--- config.mk ---
export PLATFORM = ihp-sg13g2
export DESIGN_NAME = add_acc
export DESIGN_NICKNAME = d
export VERILOG_FILES = /design/src/rtl/add_acc.sv
export SDC_FILE = /design/constraint.sdc
export NUM_CORES = 1
export LEC_CHECK = 0
export ABC_AREA = 1
export BUFFER_PORTS_ARGS = -buffer_cell sg13g2_buf_4
export CAP_MARGIN = 30
export CORE_AREA = 20 20 133 136
export DETAILED_ROUTE_END_ITERATION = 8
export DIE_AREA = 0 0 153 156
export PLACE_DENSITY = 0.74
export SETUP_SLACK_MARGIN = 0.2
export SYNTH_ARGS = -nofsm -noshare
export SYNTH_HDL_FRONTEND = slang
export SYNTH_SLANG_ARGS = --single-unit
--- constraint.sdc ---
create_clock -name clk -period 3.6 [get_ports clk]
set_input_delay 0.36 -clock clk [delete_from_list [all_inputs] [get_ports clk]]
set_output_delay 0.36 -clock clk [all_outputs]
set_load 0.005 [all_outputs]
--- src/rtl/add_acc.sv ---
// Two-stage signed adder/accumulator: stage 1 registers the request, stage 2
// computes a+b or acc+a with saturate-or-wrap and a sticky overflow flag.
module add_acc #(
  parameter int dim = 14,
  parameter bit sat = 1'b1
) (
  input  logic           clk,
  input  logic           rst,
  input  logic           in_valid,
  input  logic [dim-1:0] a,
  input  logic [dim-1:0] b,
  input  logic           mode,
  input  logic           clr,
  output logic           out_valid,
  output logic [dim-1:0] sum,
  output logic           ovf,
  output logic           ovf_sticky
);

  localparam logic [dim-1:0] MaxPos = {1'b0, {(dim-1){1'b1}}};
  localparam logic [dim-1:0] MinNeg = {1'b1, {(dim-1){1'b0}}};

  logic           s1_valid_q, s1_mode_q, s1_clr_q;
  logic [dim-1:0] s1_a_q, s1_b_q;

  logic           out_valid_q, out_valid_d;
  logic [dim-1:0] sum_q, sum_d;
  logic           ovf_q, ovf_d;
  logic           sticky_q, sticky_d;
  logic [dim-1:0] acc_q, acc_d;

  logic [dim-1:0] acc_eff, opnd_b, res;
  logic [dim:0]   raw;
  logic           raw_ovf;

  // clr is captured even without in_valid so a lone clear still reaches stage 2
  always_ff @(posedge clk) begin
    if (rst) begin
      s1_valid_q <= 1'b0;
      s1_mode_q  <= 1'b0;
      s1_clr_q   <= 1'b0;
      s1_a_q     <= '0;
      s1_b_q     <= '0;
    end else begin
      s1_valid_q <= in_valid;
      s1_mode_q  <= mode;
      s1_clr_q   <= clr;
      s1_a_q     <= a;
      s1_b_q     <= b;
    end
  end

  always_comb begin
    acc_eff = s1_clr_q ? '0 : acc_q;
    opnd_b  = s1_mode_q ? acc_eff : s1_b_q;
    raw     = {s1_a_q[dim-1], s1_a_q} + {opnd_b[dim-1], opnd_b};
    raw_ovf = raw[dim] ^ raw[dim-1];
    if (sat && raw_ovf) res = raw[dim] ? MinNeg : MaxPos;
    else                res = raw[dim-1:0];
  end

  always_comb begin
    out_valid_d = 1'b0;
    sum_d       = sum_q;
    ovf_d       = ovf_q;
    acc_d       = acc_q;
    sticky_d    = sticky_q;
    if (s1_valid_q) begin
      out_valid_d = 1'b1;
      sum_d       = res;
      ovf_d       = raw_ovf;
      acc_d       = s1_mode_q ? res : acc_eff;
      sticky_d    = (sticky_q & ~s1_clr_q) | raw_ovf;
    end else if (s1_clr_q) begin
      acc_d    = '0;
      sticky_d = 1'b0;
    end
  end

  always_ff @(posedge clk) begin
    if (rst) begin
      out_valid_q <= 1'b0;
      sum_q       <= '0;
      ovf_q       <= 1'b0;
      sticky_q    <= 1'b0;
      acc_q       <= '0;
    end else begin
      out_valid_q <= out_valid_d;
      sum_q       <= sum_d;
      ovf_q       <= ovf_d;
      sticky_q    <= sticky_d;
      acc_q       <= acc_d;
    end
  end

  assign out_valid  = out_valid_q;
  assign sum        = sum_q;
  assign ovf        = ovf_q;
  assign ovf_sticky = sticky_q;

endmodule

==> reports/qor.txt, run 1 <==
STATUS
-------------------------------------------------------------------------------------
Run status                                                               finished with violations
Failing checks                                                           max-fanout violations

CLOCK NETWORK
-------------------------------------------------------------------------------------
Clock-pin slew of the registers on the worst-case setup and hold paths        0.03 ns
Skew-Pair Late Insertion Delay                                                0.33 ns
CTS sink cnt                                                                       62
Number of buffers inserted by hold repair at cts                                    0
Buffer cell driving the clock tree root                                         buf_4
Number of buffers inserted by post-CTS setup repair                                 0
CTS Buffer Depth                                                                    2
H-tree Lvls                                                                         4
Number of clock buffers inserted by TritonCTS                                      17
CTS tree                                                                        built
Post-cts sizing count                                                               0

POWER
-------------------------------------------------------------------------------------
Power density of the placed cells                                        232.1 nW/µm²
Static Leakage                                                               372.4 nW
Peak supply drop                                                           0.003313 V
Overall power of the completed layout                                        1.631 mW

GRT
-------------------------------------------------------------------------------------
Wire length of the first global-routing pass                                 13670 µm
GRT Metal4 Usage                                                                   0%
Global-route congestion overflow total                                              0
Busiest layer in global routing                                                Metal2
Number of global-route vias before repair                                        2358
Initial antenna violation count                                                     0
Total routing resource utilization after global routing                        5.320%
GR Util Metal3                                                                 9.521%
Pin count of the biggest net entering global routing                               17
Metal2 Track Usage GR                                                          12.05%

DRT
-------------------------------------------------------------------------------------
Post-DRT Antenna Nets                                                               0
Via count normalized by instance count                                          5.031
Sum of Metal4 wire segment lengths after detailed routing                      181 µm
Number of remaining DRC errors                                                      0
Routed WL                                                                     8707 µm
Initial DRC count                                                                  86
Routed WL per cell                                                           19.44 µm
WL Metal2                                                                     4131 µm
Via Count                                                                        2254
Total iterations of the first detailed-routing run                                  4
Metal3 Wirelength                                                             4395 µm

LAYOUT
-------------------------------------------------------------------------------------
Fraction of layout cells with a size suffix above 1                            19.42%
Antenna diodes                                                                      0
Synthesis-to-finish area growth                                                28.16%
Final #Nets                                                                       481
Commonest non-fill, non-tap cells in the layout                          62 x dfrbpq_1, 62 x tiehi, 50 x nor2b_1, 50 x buf_4, 39 x nand2_1
Utilization after layout                                                       56.83%

PLACEMENT
-------------------------------------------------------------------------------------
Post-place setup slack                                                       1.162 ns
Final GP Congestion                                                            0.5241
Port Buf Inserts                                                                   49
Detail Placement HPWL                                                         7060 µm

STA
-------------------------------------------------------------------------------------
Worst clock skew on the final layout                                      0.005198 ns
Setup total negative slack                                                       0 ns
Pins over their fanout limit                                                        1
Final Max Tran Viols                                                                0
Final count of negative-setup-slack endpoints                                       0
Final min period                                                             2.463 ns
Maximum clock frequency                                                     406.1 MHz
Final Hold Violating Endpoints                                                      0
Unrepaired setup endpoints after global routing                                    no
Worst-case headroom to the max-slew limit                                      91.57%
Final period utilization                                                       68.40%
Slew at the pin closest to its max-slew limit                               0.2115 ns
Final worst slack                                                            1.137 ns

MIN PATH
-------------------------------------------------------------------------------------
Beginning of the worst hold path                                                b[12]
Depth of the worst hold-timing path                                                 2
Type of the tightest min-delay check                                     primary input to register

DIE
-------------------------------------------------------------------------------------
Core Rows                                                                          29
Starting density of the core                                                   44.34%
# IOs                                                                              50
Overall die width                                                              153 µm
Overall die area                                                            23870 µm²
Total number of tap cells                                                           0
Area inside the core boundary                                               12370 µm²
Floorplan die height                                                           156 µm

SETUP PATH
-------------------------------------------------------------------------------------
R2R cell count                                                                     18
Critical path endpoint category                                              register
Largest fanout on the critical path                                                 8
Data arrival time of the worst path                                           2.66 ns
Buf/Inv on CP                                                                       3
Launching point of the worst reg2reg path                                s1_mode_q$_SDFF_PP0_
Setup crit start                                                         s1_mode_q$_SDFF_PP0_
Ordered cell list for the critical path                                  buf_1 > buf_1 > mux2_1 > nand2_1 > nor2b_1 > nand3_1 > nand2_1 > nand3_1 > nand2_1 > nand3_1 > nand2_1 > nand3_1 > nand2_1 > nand2_2 > nor2_2 > buf_1 > a21oi_1 > a21oi_1
Max incr delay on CP                                                          0.23 ns
Crit-path leading delay family                                           simple AND/OR/NAND/NOR gates
Cell with the most instances on the worst path                                nand2_1
Cell with the largest stage delay on the worst path                             buf_1
Setup crit start kind                                                        register
Worst Setup Path Type                                                    register to register
CP required                                                                   3.80 ns
Depth of the critical timing path with buffers and inverters included              18

RUN
-------------------------------------------------------------------------------------
Max capacitance violation total                                                     0

LOGIC SYNTHESIS
-------------------------------------------------------------------------------------
Sequential fraction of the synthesis area                                      55.39%
Synth Register Bits                                                                62
Netlist area before placement                                                5483 µm²
Mean area per synthesized cell                                              17.41 µm²
Cell count after synthesis                                                        315
Count of synthesis-stage warnings from yosys                                        1
Unique masters post-synth                                                          24

[final timing paths]
kind                                                 to  slack [ns]
worst max-delay path                sum[0]$_SDFFE_PP0P_        1.14
worst min register to register  ovf_sticky$_SDFFE_PP0P_        0.31
worst min-delay path              s1_b_q[12]$_SDFF_PP0_        0.18
worst max register to register      sum[0]$_SDFFE_PP0P_        1.14
[cells by family after synthesis]
family | Yosys count | synth area share [%]
multiplexers | 11 | 3.640
other | 1 | 0.1324
flip-flops | 62 | 55.39
AO/OA/AOI/OAI | 76 | 13.57
buffers and inverters | 25 | 3.805
XOR/XNOR | 15 | 3.971
AND/OR/NAND/NOR | 125 | 19.49
[state kept, by name, summed over array words and instances (netlist names), 14 cells and up]
signal / flops
sum: 14
s1_a_q: 14
acc_q: 14
s1_b_q: 14
[area by class of cell]
| cell class | count | area (µm²) |
|---|---|---|
| clock buffers | 17 | 391.9 |
| flip-flops and latches | 62 | 3037 |
| tie cells | 62 | 450.0 |
| fillers | 696 | 5338 |
| inverters | 9 | 50.80 |
| repair buffers | 69 | 856.4 |
| multi-input cells | 227 | 2230 |
| clock inverters | 2 | 10.89 |
[metrics by stage]
step / cells / instance area (µm²) / hold slack, ns
final: 448 / 7027 / 0.1779
after global routing: 448 / 7027 / 0.1260
after CTS: 448 / 7027 / 0.1627
after detailed placement: 429 / 6624 / 0.3033
after global placement: 429 / 6624 / 0.2985
after floorplan: 376 / 5926 / 0.2744
[worst register-to-register path, delay by kind of cell (launching register included)]
kind	cells	stage delay, ns
buffers and inverters	3	0.63
DFF	1	0.22
muxes	1	0.22
and+or+nand+nor	12	1.05
AOI/OAI and AO/OA	2	0.21
[Yosys cell counts, drive strengths merged]
cell     n  area, µm²
a21oi   45      462.7
nor2b   50      453.6
mux2    11      199.6
o21ai   31      281.2
tiehi    1      7.258
dfrbpq  62       3037
nand3    8      72.58
or2      4      36.29
xor2     8      116.1
and2     4      36.29
xnor2    7      101.6
inv      9      50.80
nor2    10      76.20
nand2b   2      23.59
nand2   47      370.1
buf     16      157.9
[report_power, final]
| part | switching (mW) | internal, mW |
|---|---|---|
| logic | 0.0643 | 0.0688 |
| clock network | 0.184 | 0.336 |
| registers | 0.0104 | 0.968 |
[metal layers]
| metal | share of wire (%) | vias to the layer above |
|---|---|---|
| Metal1 | - | 1287 |
| Metal2 | 47 | 937 |
| Metal3 | 50 | 30 |
| Metal4 | 2.1 | 0 |
| Metal5 | 0 | - |
Note: power is estimated with default switching activity, not from simulation.
==> run 2, diff against run 1 <==
- clock period: 3.6 -> 2.45 ns (I/O delays scaled with it)
==> reports/qor.txt, run 2 (synthesis gave the netlist of run 1 again) <==
STATUS
-------------------------------------------------------------------------------------
Run status                                                               finished with violations   unchanged
Failing checks                                                           max-fanout violations   unchanged

DRT
-------------------------------------------------------------------------------------
Post-DRT Antenna Nets                                                               0   unchanged
Initial DRC count                                                                 105   was 86
WL Metal2                                                                     4368 µm   was 4131 µm
Routed WL                                                                     8858 µm   was 8707 µm
Via count normalized by instance count                                          4.980   was 5.031
Routed WL per cell                                                           19.47 µm   was 19.44 µm
Uppermost metal layer occupied by signal nets                                  Metal4   unchanged
Metal3 Wirelength                                                             4436 µm   was 4395 µm
Via Count                                                                        2266   was 2254
Total iterations of the first detailed-routing run                                  4   unchanged
Sum of Metal4 wire segment lengths after detailed routing                       53 µm   was 181 µm
Number of remaining DRC errors                                                      0   unchanged

STA
-------------------------------------------------------------------------------------
Final Hold Violating Endpoints                                                      0   unchanged
Final Max Tran Viols                                                                0   unchanged
Final count of negative-setup-slack endpoints                                       0   unchanged
Worst clock skew on the final layout                                      0.006476 ns   was 0.005198 ns
Final worst slack                                                           0.4107 ns   was 1.137 ns
Slew at the pin closest to its max-slew limit                               0.1983 ns   was 0.2115 ns
Final min period                                                             2.039 ns   was 2.463 ns
Maximum clock frequency                                                     490.4 MHz   was 406.1 MHz
Setup total negative slack                                                       0 ns   unchanged
Final period utilization                                                       83.24%   was 68.40%
Worst-case headroom to the max-slew limit                                      92.09%   was 91.57%
Pins over their fanout limit                                                        1   unchanged
Unrepaired setup endpoints after global routing                                    no   unchanged

SETUP PATH
-------------------------------------------------------------------------------------
Crit-path leading delay family                                           simple AND/OR/NAND/NOR gates   unchanged
Worst Setup Path Type                                                    register to register   unchanged
Cell with the largest stage delay on the worst path                          dfrbpq_2   was buf_1
Largest fanout on the critical path                                                 8   unchanged
Data arrival time of the worst path                                           2.25 ns   was 2.66 ns
Setup crit start kind                                                        register   unchanged
CP required                                                                   2.67 ns   was 3.80 ns
Max incr delay on CP                                                          0.21 ns   was 0.23 ns
Ordered cell list for the critical path                                  inv_2 > nand3_1 > nand2_2 > nand2_2 > o21ai_1 > nand2_1 > nand2_2 > nand2_2 > nand2_2 > nand2_2 > nand3_1 > nand3_1 > nand2_1 > nand3_1 > nand2_1 > nand3_1 > nand2_1 > nand2b_1 > nand2_1 > nand2_2 > nor2_2 > buf_8 > a21oi_1 > a21oi_1   was buf_1 > buf_1 > mux2_1 > nand2_1 > nor2b_1 > nand3_1 > nand2_1 > nand3_1 > nand2_1 > nand3_1 > nand2_1 > nand3_1 > nand2_1 > nand2_2 > nor2_2 > buf_1 > a21oi_1 > a21oi_1
Buf/Inv on CP                                                                       2   was 3
Reg2reg setup slack                                                           0.41 ns   was 1.14 ns
Critical path endpoint category                                              register   unchanged
Cell with the most instances on the worst path                                nand2_2   was nand2_1

DIE
-------------------------------------------------------------------------------------
Core Rows                                                                          29   unchanged
Area inside the core boundary                                               12370 µm²   unchanged
Starting density of the core                                                   44.34%   unchanged
Total number of tap cells                                                           0   unchanged
Overall die width                                                              153 µm   unchanged
Floorplan die height                                                           156 µm   unchanged
# IOs                                                                              50   unchanged
Overall die area                                                            23870 µm²   unchanged

LAYOUT
-------------------------------------------------------------------------------------
Commonest non-fill, non-tap cells in the layout                          62 x tiehi, 60 x dfrbpq_1, 50 x nor2b_1, 50 x buf_4, 39 x nand2_1   was 62 x dfrbpq_1, 62 x tiehi, 50 x nor2b_1, 50 x buf_4, 39 x nand2_1
Antenna diodes                                                                      0   unchanged
Number of filler instances in the final layout                                    675   was 696
Most frequent standard cell in the layout excluding fill and tap cells          tiehi
Synthesis-to-finish area growth                                                30.21%   was 28.16%
Post-route standard cell area excluding fillers                              7140 µm²   was 7027 µm²
Final #Nets                                                                       488   was 481
Fraction of layout cells with a size suffix above 1                            20.88%   was 19.42%

PLACEMENT
-------------------------------------------------------------------------------------
Post-place setup slack                                                      0.1952 ns   was 1.162 ns
Detail Placement HPWL                                                         7096 µm   was 7060 µm
Port Buf Inserts                                                                   49   unchanged
Placement-stage cell area                                                    6635 µm²   was 6624 µm²
Final GP Congestion                                                            0.5212   was 0.5241

CLOCK NETWORK
-------------------------------------------------------------------------------------
Number of clock buffers inserted by TritonCTS                                      17   unchanged
Number of buffers inserted by hold repair at cts                                    0   unchanged
H-tree Lvls                                                                         4   unchanged
CTS Buffer Depth                                                                    2   unchanged
CTS sink cnt                                                                       62   unchanged
CTS tree                                                                        built   unchanged
Buffer cell driving the clock tree root                                         buf_4   unchanged
Clock-pin slew of the registers on the worst-case setup and hold paths        0.03 ns   about the same
Skew-Pair Late Insertion Delay                                                0.34 ns   was 0.33 ns

GRT
-------------------------------------------------------------------------------------
Total routing resource utilization after global routing                        5.428%   was 5.320%
Initial antenna violation count                                                     0   unchanged
Global-route congestion overflow total                                              0   unchanged
Wire length of the first global-routing pass                                 13950 µm   was 13670 µm
Pin count of the biggest net entering global routing                               17   unchanged
Number of global-route vias before repair                                        2442   was 2358

POWER
-------------------------------------------------------------------------------------
Clock network fraction of total power                                           31.9%   about the same
Int Pwr                                                                      2.021 mW   was 1.372 mW
Switch Pwr                                                                  0.3841 mW   was 0.2587 mW
Net switching share of the total power                                         15.97%   was 15.86%
Share of power burned in combinational logic                                     8.3%   was 8.2%
Static Leakage                                                               371.5 nW   was 372.4 nW
Peak supply drop                                                           0.004345 V   was 0.003313 V
Overall power of the completed layout                                        2.405 mW   was 1.631 mW
Portion of total power attributed to sequential cells                           59.8%   was 60.0%
Power density of the placed cells                                        336.9 nW/µm²   was 232.1 nW/µm²

RUN
-------------------------------------------------------------------------------------
Max capacitance violation total                                                     0   unchanged

MIN PATH
-------------------------------------------------------------------------------------
Type of the tightest min-delay check                                     primary input to register   unchanged

==> run 2: changes by cell type in the layout (fill, tap and decap cells not counted), moves of 2 or more <==
cell,previous run,this run
buf_8,16,19
buf_1,20,23
dfrbpq_2,0,2
dfrbpq_1,62,60
==> run 2: cell type report <==
cell class	count	area, µm²	share of cell area, %
clock buffers	17	391.9	5.489
clock inverters	2	10.89	0.1525
inverters	9	52.62	0.7370
multi-input cells	227	2235	31.31
flip-flops and latches	62	3041	42.59
tie cells	62	450.0	6.302
repair buffers	76	958.0	13.42
==> run 2: worst paths after layout <==
check | depth (start not counted) | start | endpoint
setup reg to reg | 24 | s1_clr_q$_SDFF_PP0_ | acc_q[1]$_SDFF_PP0_
setup / recovery | 24 | s1_clr_q$_SDFF_PP0_ | acc_q[1]$_SDFF_PP0_
hold / removal | 2 | b[2] | s1_b_q[2]$_SDFF_PP0_
hold reg to reg | 2 | ovf$_SDFFE_PP0P_ | ovf$_SDFFE_PP0P_
==> run 2: power groups by stage <==
stage               Clock (mW)  Sequential [mW]  Combinational (mW)
floorplan                    0             1.44               0.127
global placement             0             1.45               0.193
detailed placement           0             1.45               0.196
CTS                      0.786             1.44               0.197
global route             0.834             1.44               0.223
finish                   0.767             1.44               0.201
==> run 2: worst reg2reg max path: cells and delay by family, from the launching register on <==
family / cells / stage delay (ns)
buf+inv: 2 / 0.17
compound gates: 3 / 0.26
simple gates: 19 / 1.30
flops: 1 / 0.21
==> run 2: timing repair <==
action                                  4_1_cts  5_1_grt
endpoints found under the setup margin        7       28
pin swaps                                     1        2
resized for setup                             1       10
setup buffers                                 1        5
gates cloned                                  0        0
==> run 2: metal layers <==
metal   track usage [%]  vias to the layer above
Metal1                -                     1301
Metal2            12.44                      949
Metal3            9.608                       16
Metal4                0                        0
Metal5                0                        -
==> run 2: per-stage QoR <==
step | hold WS (ns) | instances | util [%]
after detailed placement | 0.3135 | 430 | 53.66
after global routing | 0.02322 | 455 | 57.74
final | 0.05553 | 455 | 57.74
after floorplan | 0.2744 | 376 | -
after CTS | 0.04235 | 450 | 57.04
after global placement | 0.3014 | 430 | 53.66
